--- config.mk ---
export PLATFORM = asap7
export DESIGN_NAME = vga_clut_arb_flat
export DESIGN_NICKNAME = d
export VERILOG_FILES = /design/src/rtl/vga_clut_arb_if.sv /design/src/rtl/vga_clut_arb.sv /design/src/flat_wrapper.sv
export SDC_FILE = /design/constraint.sdc
export NUM_CORES = 1
export LEC_CHECK = 0
export BUFFER_PORTS_ARGS = -buffer_cell BUFx2_ASAP7_75t_R
export CAP_MARGIN = 20
export CORE_MARGIN = 1
export CORE_UTILIZATION = 40
export CORNER = BC
export CTS_BUF_LIST = BUFx8_ASAP7_75t_R
export DETAILED_ROUTE_END_ITERATION = 10
export GPL_ROUTABILITY_DRIVEN = 0
export PLACE_DENSITY = 0.66
export SKIP_CTS_REPAIR_TIMING = 1
export SYNTH_ARGS = -nofsm -noshare
export SYNTH_HDL_FRONTEND = slang
export SYNTH_SLANG_ARGS = --single-unit
--- constraint.sdc ---
# times in ps, capacitances in fF
create_clock -name clk -period 235 [get_ports clk]
set_input_delay 11.75 -clock clk [delete_from_list [all_inputs] [get_ports clk]]
set_output_delay 11.75 -clock clk [all_outputs]
set_load 10 [all_outputs]
--- src/rtl/vga_clut_arb_if.sv ---
// Request/response and RAM pin bundle for the CLUT arbiter.
// slave  = the arbiter itself, master = requesters plus CLUT RAM.
interface vga_clut_arb_if #(
  parameter int AW = 9,
  parameter int DW = 24
);
  logic          ctrl_ven;
  logic          pix_req;
  logic [AW-1:0] pix_adr;
  logic          pix_ack;
  logic [DW-1:0] pix_q;
  logic          host_cyc;
  logic          host_stb;
  logic          host_we;
  logic [AW-1:0] host_adr;
  logic [DW-1:0] host_di;
  logic          host_ack;
  logic [DW-1:0] host_do;
  logic [AW-1:0] ram_adr;
  logic          ram_we;
  logic [DW-1:0] ram_di;
  logic [DW-1:0] ram_do;

  modport slave (
    input  ctrl_ven, pix_req, pix_adr, host_cyc, host_stb, host_we,
           host_adr, host_di, ram_do,
    output pix_ack, pix_q, host_ack, host_do, ram_adr, ram_we, ram_di
  );

  modport master (
    output ctrl_ven, pix_req, pix_adr, host_cyc, host_stb, host_we,
           host_adr, host_di, ram_do,
    input  pix_ack, pix_q, host_ack, host_do, ram_adr, ram_we, ram_di
  );
endinterface

--- src/rtl/vga_clut_arb.sv ---
// CLUT RAM arbiter: pixel lookups take priority, a bounded pixel run
// guarantees that a waiting host access is eventually served.
//
// state | meaning
// IDLE  | arbitrate, register RAM address/write on a grant
// ACC   | RAM samples address/write at the end of this cycle
// RESP  | RAM read data valid, capture it and raise the owner's ack
// ACK   | ack visible for this one cycle; turnaround hides stale requests
module vga_clut_arb #(
  parameter int AW          = 9,
  parameter int DW          = 24,
  parameter int MAX_PIX_RUN = 4
) (
  input logic            clk,
  input logic            nrst,
  vga_clut_arb_if.slave  bus
);

  typedef enum logic [3:0] {
    IDLE = 4'b0001,
    ACC  = 4'b0010,
    RESP = 4'b0100,
    ACK  = 4'b1000
  } state_t;

  typedef enum logic [1:0] {
    OWN_NONE = 2'd0,
    OWN_PIX  = 2'd1,
    OWN_HOST = 2'd2
  } owner_t;

  localparam logic [3:0] RUN_MAX = 4'(MAX_PIX_RUN);

  state_t     state;
  owner_t     owner;
  logic [3:0] run;
  logic       host_wr;

  logic pr;
  logic hr;
  logic pix_win;

  // Request qualification and priority decision for the IDLE cycle.
  always_comb begin
    pr      = bus.pix_req & bus.ctrl_ven;
    hr      = bus.host_cyc & bus.host_stb;
    pix_win = pr & (~hr | (run < RUN_MAX));
  end

  // Sequencer: grant, RAM access, response capture and ack turnaround.
  always_ff @(posedge clk or negedge nrst) begin
    if (!nrst) begin
      state        <= IDLE;
      owner        <= OWN_NONE;
      run          <= 4'd0;
      host_wr      <= 1'b0;
      bus.pix_ack  <= 1'b0;
      bus.host_ack <= 1'b0;
      bus.pix_q    <= '0;
      bus.host_do  <= '0;
      bus.ram_adr  <= '0;
      bus.ram_we   <= 1'b0;
      bus.ram_di   <= '0;
    end else begin
      case (state)
        IDLE: begin
          bus.ram_we <= 1'b0;
          if (pix_win) begin
            bus.ram_adr <= AW'(bus.pix_adr);
            owner       <= OWN_PIX;
            // A pixel grant only counts toward the run while the host waits.
            run         <= hr ? run + 4'd1 : 4'd0;
            state       <= ACC;
          end else if (hr) begin
            bus.ram_adr <= AW'(bus.host_adr);
            owner       <= OWN_HOST;
            host_wr     <= bus.host_we;
            run         <= 4'd0;
            if (bus.host_we) begin
              bus.ram_di <= DW'(bus.host_di);
              bus.ram_we <= 1'b1;
            end
            state <= ACC;
          end else begin
            run <= 4'd0;
          end
        end
        ACC: begin
          bus.ram_we <= 1'b0;
          state      <= RESP;
        end
        RESP: begin
          // A requester that withdrew during the access gets no ack.
          if (owner == OWN_PIX) begin
            if (bus.ctrl_ven) begin
              bus.pix_q   <= DW'(bus.ram_do);
              bus.pix_ack <= 1'b1;
            end
          end else if (owner == OWN_HOST) begin
            if (bus.host_cyc) begin
              if (!host_wr) bus.host_do <= DW'(bus.ram_do);
              bus.host_ack <= 1'b1;
            end
          end
          state <= ACK;
        end
        ACK: begin
          bus.pix_ack  <= 1'b0;
          bus.host_ack <= 1'b0;
          owner        <= OWN_NONE;
          state        <= IDLE;
        end
        default: begin
          bus.pix_ack  <= 1'b0;
          bus.host_ack <= 1'b0;
          bus.ram_we   <= 1'b0;
          owner        <= OWN_NONE;
          state        <= IDLE;
        end
      endcase
    end
  end

endmodule

--- src/flat_wrapper.sv ---
// flat-port wrapper written by rule: the top's interface ports become plain ports
module vga_clut_arb_flat 
#(
  parameter int AW          = 9,
  parameter int DW          = 24,
  parameter int MAX_PIX_RUN = 4
)
  (clk, nrst, bus_ctrl_ven, bus_pix_req, bus_pix_adr, bus_host_cyc, bus_host_stb, bus_host_we, bus_host_adr, bus_host_di, bus_ram_do, bus_pix_ack, bus_pix_q, bus_host_ack, bus_host_do, bus_ram_adr, bus_ram_we, bus_ram_di);
  vga_clut_arb_if #(.AW(AW), .DW(DW)) bus_i ();
  input logic clk;
  input logic nrst;
  input wire logic [$bits(bus_i.ctrl_ven)-1:0] bus_ctrl_ven;
  input wire logic [$bits(bus_i.pix_req)-1:0] bus_pix_req;
  input wire logic [$bits(bus_i.pix_adr)-1:0] bus_pix_adr;
  input wire logic [$bits(bus_i.host_cyc)-1:0] bus_host_cyc;
  input wire logic [$bits(bus_i.host_stb)-1:0] bus_host_stb;
  input wire logic [$bits(bus_i.host_we)-1:0] bus_host_we;
  input wire logic [$bits(bus_i.host_adr)-1:0] bus_host_adr;
  input wire logic [$bits(bus_i.host_di)-1:0] bus_host_di;
  input wire logic [$bits(bus_i.ram_do)-1:0] bus_ram_do;
  output wire logic [$bits(bus_i.pix_ack)-1:0] bus_pix_ack;
  output wire logic [$bits(bus_i.pix_q)-1:0] bus_pix_q;
  output wire logic [$bits(bus_i.host_ack)-1:0] bus_host_ack;
  output wire logic [$bits(bus_i.host_do)-1:0] bus_host_do;
  output wire logic [$bits(bus_i.ram_adr)-1:0] bus_ram_adr;
  output wire logic [$bits(bus_i.ram_we)-1:0] bus_ram_we;
  output wire logic [$bits(bus_i.ram_di)-1:0] bus_ram_di;
  assign bus_i.ctrl_ven = bus_ctrl_ven;
  assign bus_i.pix_req = bus_pix_req;
  assign bus_i.pix_adr = bus_pix_adr;
  assign bus_i.host_cyc = bus_host_cyc;
  assign bus_i.host_stb = bus_host_stb;
  assign bus_i.host_we = bus_host_we;
  assign bus_i.host_adr = bus_host_adr;
  assign bus_i.host_di = bus_host_di;
  assign bus_i.ram_do = bus_ram_do;
  assign bus_pix_ack = bus_i.pix_ack;
  assign bus_pix_q = bus_i.pix_q;
  assign bus_host_ack = bus_i.host_ack;
  assign bus_host_do = bus_i.host_do;
  assign bus_ram_adr = bus_i.ram_adr;
  assign bus_ram_we = bus_i.ram_we;
  assign bus_ram_di = bus_i.ram_di;
  vga_clut_arb #(.AW(AW), .DW(DW), .MAX_PIX_RUN(MAX_PIX_RUN)) u_core (.clk(clk), .nrst(nrst), .bus(bus_i));
endmodule
==> metrics.yaml, run 1 <==
status:
  status: "complete, no violations"
power_and_ir_drop:
  leakage_nw: 44.68
  finalPower_mw: 2.819
  power.share.clock: 0.143
  power_density_nw_per_um2: 31530
  p_int_mw: 1.449
  comb_power_share: 0.535
  power.net_switching_mw: 1.370
  power_frac_seq: 0.322
  sw_frac_of_total: 0.4860
  peakVddDrop_v: 0.006156
synthesis:
  synth_top_area_cells: "DFFASRHQNx1_ASAP7_75t_R (55%), AO21x1_ASAP7_75t_R (8.2%), AND4x1_ASAP7_75t_R (8.2%)"
  async_flop_share: 1.000
  synthMostInstantiatedCell: "INVx1_ASAP7_75t_R"
  synth-compound-area-share: 0.1672
  largest_area_contributor_in_the_netlist: "DFFASRHQNx1_ASAP7_75t_R"
  synthesis_stage_register_bit_count: 94
  synthAdderAreaFrac: 0
  synth_common_cells: "INVx1_ASAP7_75t_R (118), DFFASRHQNx1_ASAP7_75t_R (94), AO21x1_ASAP7_75t_R (61)"
  post_synth_inst_count: 457
  synth_seq_area_share: 0.5484
  synthXorXnorAreaFrac: 0.002468
  synth.distinct_cells: 30
  netlist.area_leader.share: 0.5484
  synth_area_um2: 64.98
  synth_top_flop_cell: "DFFASRHQNx1_ASAP7_75t_R"
  synth_area_per_cell_um2: 0.1422
  synth_simple_gate_area_frac: 0.1611
  combinational_family_with_the_most_area_after_synthesis: "compound AO/OA/AOI/OAI gates"
  ys.warnings.count: 1
floorplanning:
  pin_count: 157
  design.core.area_um2: 157.6
  fp-row-count: 46
  dieHeight_um: 14.75
  die_x_um: 14.75
  die_outline_area_um2: 217.4
  floorplan.initialDensity: 0.4123
route:
  detailroute.wirelength.m4_um: 156
  detail_route.vias_per_cell: 6.126
  m3WireLength_um: 722
  route.layer.m2.wl_um: 546
  drt_iter0_markers: 117
  wire_per_inst_um: 1.726
  wirelength_um: 1503
  final_antenna_net_count: 0
  dr.pass1.iters: 4
  detailroute.via_count: 5336
  drc: 0
timing:
  timing.slew.headroom: 0.5828
  final.setup.tns_ps: 0
  rsz_0062_raised_after_global_routing: "false"
  slew_at_the_pin_closest_to_its_max_slew_limit_ps: 133.5
  final.hold.worst_slack_ps: 0.5987
  setup_viol: 0
  slew_viol_final: 0
  timing.final.ws_setup_ps: 33.15
  finClkSkew_ps: 2.236
  final_min_period_over_clock_period: 0.8589
  finalCriticalPeriod_ps: 201.8
  hold_violations: 0
  maxClockFrequency_mhz: 4954
worst_setup_path:
  setup.worst_path.start_class: "flip-flop"
  cp_max_fo: 32
  cp-end-kind: "flip-flop"
  worst-endpoint-arrival_ps: 230
  critPathKind: "reg2reg"
  cp.required_ps: 263
global_route:
  grt.m3_usage: 0.1594
  grt_first_pass_wirelength_um: 2339
  first_global_vias: 4859
  grt.busiest_layer: "M2"
  groute.layer.m4.usage: 0.03243
  m2_usage: 0.1834
  grt_use_total: 0.08376
  grt-ovfl-total: 0
  largest_net_degree_at_the_start_of_global_routing: 37
clock_network:
  cts-buffers-inserted: 9
  cts_tree: "done"
  clkLatencyLatePin_ps: 41
  cts_max_level: 3
  clock-root-buffer: "BUFx8_ASAP7_75t_R"
  clock-sinks: 94
  clk_transition_reported_paths_ps: 13
  cts-root-to-sink-buffers: 2
final_layout:
  insertedDiodeCount: 0
  flow.area_growth_from_synthesis_pct: 37.58
  post_layout_nonfiller_instances: 871
  final_core_utilization: 0.5673
  stdcell_area_um2: 89.40
  fillers: 868
  fin_nets: 847
  drive_gt1_frac: 0.3659
placement:
  port_buffers: 156
  dp_cells: 781
  post_dp_hpwl_um: 1107
  dpl-instance-area_um2: 81.94
  pre_cts_ws_ps: 38.97
worst_hold_path:
  worst_hold_path_type: "in2reg"
job:
  drv.max_cap_violation_count: 0
## critical path, cell delays in order (launching register included)
cell                     delay, ps
DFFASRHQNx1_ASAP7_75t_R         50
INVx1_ASAP7_75t_R               13
AND4x1_ASAP7_75t_R              41
BUFx3_ASAP7_75t_R               38
AND3x1_ASAP7_75t_R              25
AO21x1_ASAP7_75t_R              12
## sequential cells by signal, summed over array words and instances, names as in the netlist, 2 cells and up
name	flops
u_core.bus.host_do	24
u_core.state	4
u_core.owner	2
u_core.bus.pix_q	24
u_core.bus.ram_di	24
u_core.run	3
u_core.bus.ram_adr	9
## path summary, 6_finish.rpt
check	startpoint	to	slack, ps	cells past startpoint
hold / removal	bus_ctrl_ven	u_core.state[0]$_DFFE_PN1P_	0.6	3
min in group asynchronous	nrst	u_core.bus.pix_q[4]$_DFFE_PN0P_	5	3
max in group asynchronous	nrst	u_core.bus.ram_di[0]$_DFFE_PN0P_	153	4
setup reg to reg	u_core.state[2]$_DFFE_PN0P_	u_core.bus.pix_q[20]$_DFFE_PN0P_	33	5
hold reg to reg	u_core.bus.pix_ack$_DFFE_PN0P_	u_core.bus.pix_ack$_DFFE_PN0P_	39	1
setup / recovery	u_core.state[2]$_DFFE_PN0P_	u_core.bus.pix_q[20]$_DFFE_PN0P_	33	5
## logic make-up after synthesis
group / Yosys count
xor+xnor: 1
flops: 94
compound gates: 105
buf+inv: 151
simple gates: 105
other cells: 1
## power groups by stage
stage	clock [mW]	combinational, mW	sequential, mW
4_1_cts	0.409	1.45	0.909
3_3_place_gp	0	1.44	0.918
5_1_grt	0.426	1.56	0.918
6_report	0.404	1.51	0.908
3_5_place_dp	0	1.45	0.922
2_1_floorplan	0	1.16	0.908
## cell type report
type	count	area (um^2)	share of cell area
clock inverter	7	0.4957	0.005545
timing repair buffer	245	18.20	0.2035
clock buffer	9	1.575	0.01761
tie	94	4.112	0.04599
inverter	119	5.220	0.05838
multi-input combinational	211	21.49	0.2404
sequential	94	35.63	0.3986
tap	92	2.683	0.03001
## cell usage in the layout, fill, tap and decap left out, drive strengths merged
master,instances
OA21,1
OR3,1
INV,126
AND2,10
XOR2,1
TIEHI,94
OR5,2
OAI22,2
OA22,9
DFFASRHQN,94
BUF,254
AOI22,1
NOR2,4
AOI21,25
AOI211,1
AND4,53
AND3,28
AO21,61
NAND2,3
AND5,1
NOR3,1
NAND3,2
OAI21,5
## per-layer routing
metal | part of all wire | vias to the layer above
M1 | - | 2027
M6 | 0 | 0
M3 | 0.48 | 336
M4 | 0.10 | 88
M2 | 0.36 | 2885
M5 | 0.051 | 0
M7 | 0 | -
No activity file was read; power rests on OpenSTA's default activity.
==> run 2, diff against run 1 <==
--- a/config.mk
+++ b/config.mk
@@ -7,13 +7,15 @@
 export LEC_CHECK = 0
 export BUFFER_PORTS_ARGS = -buffer_cell BUFx2_ASAP7_75t_R
 export CAP_MARGIN = 20
+export CELL_PAD_IN_SITES_DETAIL_PLACEMENT = 1
+export CELL_PAD_IN_SITES_GLOBAL_PLACEMENT = 1
 export CORE_MARGIN = 1
 export CORE_UTILIZATION = 40
 export CORNER = BC
 export CTS_BUF_LIST = BUFx8_ASAP7_75t_R
 export DETAILED_ROUTE_END_ITERATION = 10
 export GPL_ROUTABILITY_DRIVEN = 0
-export PLACE_DENSITY = 0.66
+export PLACE_DENSITY_LB_ADDON = 0.1
 export SKIP_CTS_REPAIR_TIMING = 1
 export SYNTH_ARGS = -nofsm -noshare
 export SYNTH_HDL_FRONTEND = slang
==> run 2 against run 1 <==
  * First-iteration DRC count up 26%
  * Critical path depth unchanged
  * Worst hold slack better by 1.2 ps
  * Combinational power about the same
  * Non-clock buffer count down 3
  * Register-to-register slack worse by 7 ps
  * Sequential share of layout area up 0.085 points
  * Critical path type unchanged
  * Critical endpoint is now u_core.bus.ram_adr[1]$_DFFE_PN0P_
  * Largest power group unchanged
==> metrics.yaml, run 2 (synthesized netlist as in run 1, its figures left out) <==
final_layout:
  fin_nets: 844  # -0.35%
  drive_gt1_frac: 0.3621  # -0.003740
  largest_registers: "u_core.bus.host_do (24), u_core.bus.pix_q (24), u_core.bus.ram_di (24)"
  most_common_library_cell_in_the_layout_ignoring_fill_and_taps: "BUFx2_ASAP7_75t_R"
  layout_common_cells: "BUFx2_ASAP7_75t_R (227), INVx1_ASAP7_75t_R (120), DFFASRHQNx1_ASAP7_75t_R (94), TIEHIx1_ASAP7_75t_R (94), AO21x1_ASAP7_75t_R (61)"
  insertedDiodeCount: 0  # unchanged
  stdcell_area_um2: 89.22  # -0.21%
  flow.area_growth_from_synthesis_pct: 37.29
worst_setup_path:
  timing.critical_path.slowest_stage_cell: "OR5x1_ASAP7_75t_R"
  worst-endpoint-arrival_ps: 237  # +7 ps
  critical_path_cell_count: 5  # unchanged
  cp_num_buf_inv: 3  # +1
  worst_r2r_endpoint: "u_core.bus.ram_adr[1]$_DFFE_PN0P_"
  setup.worst_path.start_class: "flip-flop"
  worst_path_top_cell_family_by_delay: "simple AND/OR/NAND/NOR gates"
  cp_max_fo: 12  # -63%
  worstPathCellList: "INVx1 -> OR5x1 -> INVx2 -> OA22x2 -> BUFx2"
  critPathKind: "reg2reg"
  cp-end-kind: "flip-flop"
  max_stage_delay_ps: 63  # +12 ps
  reg2regPathDepth: 5  # unchanged
  r2r_setup_slack_ps: 26  # -7 ps
  reg2reg_from: "u_core.state[3]$_DFFE_PN0P_"
  cp.required_ps: 263  # about the same
global_route:
  largest_net_degree_at_the_start_of_global_routing: 40  # +8.1%
  first_global_vias: 5117  # +5.3%
  grt-ovfl-total: 0  # unchanged
  grt_use_total: 0.08992  # +0.006164
  grt_first_pass_wirelength_um: 2492  # +6.5%
route:
  dr.pass1.iters: 3  # -1
  detailroute.via_count: 5351  # +0.28%
  final_antenna_net_count: 0  # unchanged
  drt_iter0_markers: 148  # +26%
  wire_per_inst_um: 1.902  # +10%
  wirelength_um: 1651  # +9.8%
  detail_route.vias_per_cell: 6.165  # +0.63%
  drc: 0  # unchanged
power_and_ir_drop:
  sw_frac_of_total: 0.4833  # -0.002717
  power_density_nw_per_um2: 31640  # +0.32%
  power.net_switching_mw: 1.364  # -0.45%
  p_int_mw: 1.458  # +0.63%
  finalPower_mw: 2.822  # +0.11%
  leakage_nw: 44.56  # -0.26%
  peakVddDrop_v: 0.006216  # +0.96%
  power.share.clock: 0.145  # +0.002
  power_frac_seq: 0.322  # about the same
  comb_power_share: 0.533  # -0.002
floorplanning:
  design.core.area_um2: 157.6  # unchanged
  die_outline_area_um2: 217.4  # unchanged
  floorplan.initialDensity: 0.4123  # unchanged
  dieHeight_um: 14.75  # unchanged
  pin_count: 157  # unchanged
  die_x_um: 14.75  # unchanged
  fp-row-count: 46  # unchanged
worst_hold_path:
  start_point_of_the_worst_min_delay_path: "bus_host_di[22]"
  worst_hold_path_type: "in2reg"
  min_path_cells: 4  # +1
  hold-path-endpoint: "u_core.bus.ram_di[22]$_DFFE_PN0P_"
placement:
  pre_cts_ws_ps: 43.19  # +4.220 ps
  port_buffers: 156  # unchanged
  dpl-instance-area_um2: 81.94  # unchanged
  post_dp_hpwl_um: 1181  # +6.6%
timing:
  hold_violations: 0  # unchanged
  finalCriticalPeriod_ps: 209.0  # +7.108 ps
  timing.final.ws_setup_ps: 26.05  # -7.108 ps
  finClkSkew_ps: 2.798  # +0.5615 ps
  maxClockFrequency_mhz: 4786  # -3.4%
  slew_at_the_pin_closest_to_its_max_slew_limit_ps: 97.96  # -35.54 ps
  timing.slew.headroom: 0.6939  # +0.1110
  final_min_period_over_clock_period: 0.8892  # +0.03025
  slew_viol_final: 0  # unchanged
  final.setup.tns_ps: 0  # unchanged
  rsz_0062_raised_after_global_routing: "false"
  setup_viol: 0  # unchanged
status:
  status: "complete, no violations"
clock_network:
  clkLatencyLatePin_ps: 41  # about the same
  clk_transition_reported_paths_ps: 14  # about the same
  cts-root-to-sink-buffers: 2  # unchanged
  clock-root-buffer: "BUFx8_ASAP7_75t_R"
  cts-buffers-inserted: 9  # unchanged
  cts_max_level: 3  # unchanged
  clock-sinks: 94  # unchanged
  cts_tree: "done"
job:
  drv.max_cap_violation_count: 0  # unchanged
## run 2: changes by cell type in the layout (fill, tap and decap cells not counted), sizes merged
cell and change:
BUF -2, INV -1
## run 2: area by class of cell
cell class	count	area, um^2
repair buffers	242	17.98
clock inverters	6	0.3499
clock buffers	10	1.750
tie cells	94	4.112
flip-flops and latches	94	35.63
multi-input cells	211	21.49
inverters	119	5.220
well taps	92	2.683
fillers	1218	68.39
## run 2: how the worst max path moves through the flow
stage / start / endpoint / slack, ps
after global routing: u_core.state[3]$_DFFE_PN0P_ / u_core.bus.ram_adr[6]$_DFFE_PN0P_ / 19
after floorplan: u_core.state[0]$_DFFE_PN1P_ / u_core.bus.ram_di[2]$_DFFE_PN0P_ / 61
after detailed placement: u_core.state[3]$_DFFE_PN0P_ / u_core.bus.ram_adr[2]$_DFFE_PN0P_ / 43
after CTS: u_core.state[2]$_DFFE_PN0P_ / u_core.bus.pix_q[19]$_DFFE_PN0P_ / 40
final: u_core.state[3]$_DFFE_PN0P_ / u_core.bus.ram_adr[1]$_DFFE_PN0P_ / 26
after global placement: u_core.state[3]$_DFFE_PN0P_ / u_core.bus.ram_adr[4]$_DFFE_PN0P_ / 47
## run 2: per-layer routing
layer	vias to the layer above	GRT usage	routed length (um)
M7	-	0	0
M2	2926	0.1872	581
M4	101	0.02909	130
M6	0	0	0
M3	304	0.1890	858
M1	2020	-	-
M5	0	0.03398	80
## run 2: power by group through the flow
stage	Sequential, mW	Combinational, mW	Clock (mW)
detailed placement	0.924	1.45	0
finish	0.909	1.51	0.408
global placement	0.920	1.44	0
floorplan	0.908	1.16	0
global route	0.920	1.56	0.430
CTS	0.911	1.46	0.414
## run 2: metrics by stage
stage | util | cells | hold slack (ps)
2_1_floorplan | - | 550 | -14.04
3_3_place_gp | 0.5199 | 781 | 30.42
3_5_place_dp | 0.5199 | 781 | 30.67
4_1_cts | 0.5332 | 797 | -15.37
5_1_grt | 0.5661 | 868 | 0.1886
6_report | 0.5661 | 868 | 1.790
## run 2: worst register-to-register path: stages, from the launching register on
cell,delay (ps)
DFFASRHQNx1_ASAP7_75t_R,53
INVx1_ASAP7_75t_R,9
OR5x1_ASAP7_75t_R,63
INVx2_ASAP7_75t_R,33
OA22x2_ASAP7_75t_R,26
BUFx2_ASAP7_75t_R,12
==> run 3, diff against run 2 <==
--- a/config.mk
+++ b/config.mk
@@ -9,8 +9,9 @@
 export CAP_MARGIN = 20
 export CELL_PAD_IN_SITES_DETAIL_PLACEMENT = 1
 export CELL_PAD_IN_SITES_GLOBAL_PLACEMENT = 1
+export CORE_ASPECT_RATIO = 1.75
 export CORE_MARGIN = 1
-export CORE_UTILIZATION = 40
+export CORE_UTILIZATION = 38
 export CORNER = BC
 export CTS_BUF_LIST = BUFx8_ASAP7_75t_R
 export DETAILED_ROUTE_END_ITERATION = 10
==> constraint.sdc (replaced) <==
# times in ps, capacitances in fF
create_clock -name clk -period 180 [get_ports clk]
set_input_delay 9 -clock clk [delete_from_list [all_inputs] [get_ports clk]]
set_output_delay 9 -clock clk [all_outputs]
set_load 10 [all_outputs]
==> run 3 against run 2 <==
  * Cell count up 8.4%
  * Combinational power rose by 32%
  * Clock power increased by 24%
  * Clock-buffer cell count shrank 1
  * Sequential share of layout area decreased by 1.8 points
  * Non-clock buffer count increased by 40
  * Die area rose by 5.5%
  * Critical endpoint is now u_core.bus.ram_di[16]$_DFFE_PN0P_
==> metrics.yaml, run 3 (synthesized netlist as in run 1, its figures left out) <==
status:
  status: "complete, no violations"
route:
  detailroute.via_count: 5465  # +2.1%
  drc: 0  # unchanged
  wirelength_um: 1732  # +4.9%
  detail_route.vias_per_cell: 5.808  # -5.8%
  final_antenna_net_count: 0  # unchanged
  drt_iter0_markers: 153  # +3.4%
  dr.pass1.iters: 3  # unchanged
  wire_per_inst_um: 1.841  # -3.2%
worst_setup_path:
  worstPathCellList: "INVx1 -> AND4x1 -> BUFx6f -> AND4x1 -> AO21x1"
  critPathKind: "reg2reg"
  timing.critical_path.slowest_stage_cell: "DFFASRHQNx1_ASAP7_75t_R"
  r2r_setup_slack_ps: 3  # -23 ps
  max_stage_delay_ps: 52  # -11 ps
  worst-endpoint-arrival_ps: 205  # -32 ps
  crit_top_cell: "AND4x1_ASAP7_75t_R"
  cp.required_ps: 208  # -55 ps
  cp-end-kind: "flip-flop"
  setup.worst_path.start_class: "flip-flop"
  cp_max_fo: 26  # +14
final_layout:
  drive_gt1_frac: 0.3939  # +0.03175
  layout_common_cells: "BUFx2_ASAP7_75t_R (254), INVx1_ASAP7_75t_R (119), DFFASRHQNx1_ASAP7_75t_R (94), TIEHIx1_ASAP7_75t_R (94), AO21x1_ASAP7_75t_R (61)"
  post_layout_nonfiller_instances: 941  # +8.4%
  insertedDiodeCount: 0  # unchanged
  most_common_library_cell_in_the_layout_ignoring_fill_and_taps: "BUFx2_ASAP7_75t_R"
  flow.area_growth_from_synthesis_pct: 43.89
  largest_registers: "u_core.bus.host_do (24), u_core.bus.pix_q (24), u_core.bus.ram_di (24)"
  fin_nets: 884  # +4.7%
  stdcell_area_um2: 93.50  # +4.8%
timing:
  maxClockFrequency_mhz: 5661  # +18%
  rsz_0062_raised_after_global_routing: "false"
  timing.final.ws_setup_ps: 3.338  # -22.71 ps
  final.setup.tns_ps: 0  # unchanged
  timing.slew.headroom: 0.6328  # -0.06104
  finClkSkew_ps: 2.667  # -0.1304 ps
  hold_violations: 0  # unchanged
  finalCriticalPeriod_ps: 176.7  # -32.29 ps
  slew_at_the_pin_closest_to_its_max_slew_limit_ps: 117.5  # +19.53 ps
  slew_viol_final: 0  # unchanged
  final_min_period_over_clock_period: 0.9815  # +0.09229
  setup_viol: 0  # unchanged
floorplanning:
  design.core.area_um2: 167.2  # +6.1%
  dieHeight_um: 19.30  # +31%
  fp-row-count: 63  # +37%
  die_x_um: 11.89  # -19%
  pin_count: 157  # unchanged
  floorplan.initialDensity: 0.3887  # -0.02359
  die_outline_area_um2: 229.4  # +5.5%
global_route:
  m2_usage: 0.1662  # -0.02101
  groute.layer.m4.usage: 0.02374  # -0.005349
  grt-ovfl-total: 0  # unchanged
  first_global_vias: 5251  # +2.6%
  grt_first_pass_wirelength_um: 2568  # +3.0%
  largest_net_degree_at_the_start_of_global_routing: 36  # -10%
  grt_use_total: 0.08790  # -0.002017
  grt.m3_usage: 0.2004  # +0.01138
  grt.busiest_layer: "M3"
placement:
  post_dp_hpwl_um: 1249  # +5.8%
  pre_cts_ws_ps: 4.337  # -38.85 ps
  dp_cells: 828  # +6.0%
  port_buffers: 156  # unchanged
  dpl-instance-area_um2: 84.42  # +3.0%
job:
  drv.max_cap_violation_count: 0  # unchanged
worst_hold_path:
  worst_hold_path_type: "in2reg"
clock_network:
  cts-root-to-sink-buffers: 2  # unchanged
  clock-root-buffer: "BUFx8_ASAP7_75t_R"
  clkLatencyLatePin_ps: 42  # about the same
  cts_max_level: 3  # unchanged
  clk_transition_reported_paths_ps: 14  # about the same
  cts-buffers-inserted: 9  # unchanged
  cts_tree: "done"
  clock-sinks: 94  # unchanged
power_and_ir_drop:
  power_density_nw_per_um2: 39390  # +24%
  peakVddDrop_v: 0.01600  # +160%
  leakage_nw: 47.56  # +6.7%
  finalPower_mw: 3.683  # +30%
-- run 3: cell types whose count changed in the layout (fill, tap and decap cells not counted), sizes merged --
cell  previous run  this run
BUF            252       291
-- run 3: layout make-up --
class	instances	area [um^2]
clock inverters	6	0.3645
clock buffers	9	1.575
well taps	126	3.674
inverters	119	5.220
repair buffers	282	21.43
multi-input cells	211	21.49
tie cells	94	4.112
fillers	1301	73.67
flip-flops and latches	94	35.63
-- run 3: worst max-delay path, delay by kind of cell (launching register included) --
family	cells	cell delay [ps]
compound gates	1	13
flops	1	52
buf+inv	2	33
simple gates	2	56
-- run 3: worst paths after layout --
kind                       cells after the start                                end                     startpoint
hold reg to reg                                1      u_core.bus.ram_we$_DFFE_PN0N_  u_core.bus.ram_we$_DFFE_PN0N_
max in group asynchronous                      4   u_core.bus.ram_di[2]$_DFFE_PN0P_                           nrst
setup reg to reg                               5  u_core.bus.ram_di[16]$_DFFE_PN0P_    u_core.state[0]$_DFFE_PN1P_
min in group asynchronous                      3     u_core.bus.pix_ack$_DFFE_PN0P_                           nrst
setup / recovery                               5  u_core.bus.ram_di[16]$_DFFE_PN0P_    u_core.state[0]$_DFFE_PN1P_
hold / removal                                 4   u_core.bus.pix_q[14]$_DFFE_PN0P_                 bus_ram_do[14]
-- run 3: per-stage QoR --
| stage | utilization | hold slack [ps] |
|---|---|---|
| after floorplan | - | -16.79 |
| after global placement | 0.5050 | 30.54 |
| after detailed placement | 0.5050 | 30.33 |
| after CTS | 0.5166 | -15.70 |
| after global routing | 0.5593 | 0.2952 |
| final | 0.5593 | 0.4300 |
-- run 3: metal layers --
layer  share of wire  wire (um)
M2              0.32        561
M3              0.55        958
M4             0.076        131
M5             0.047         81
M6                 0          0
M7                 0          0
-- run 3: where the power goes --
group,switching [mW],total (mW),internal (mW)
logic,1.39,1.99,0.597
clock network,0.269,0.507,0.238
registers,0.127,1.19,1.06
total,1.79,3.68,1.89
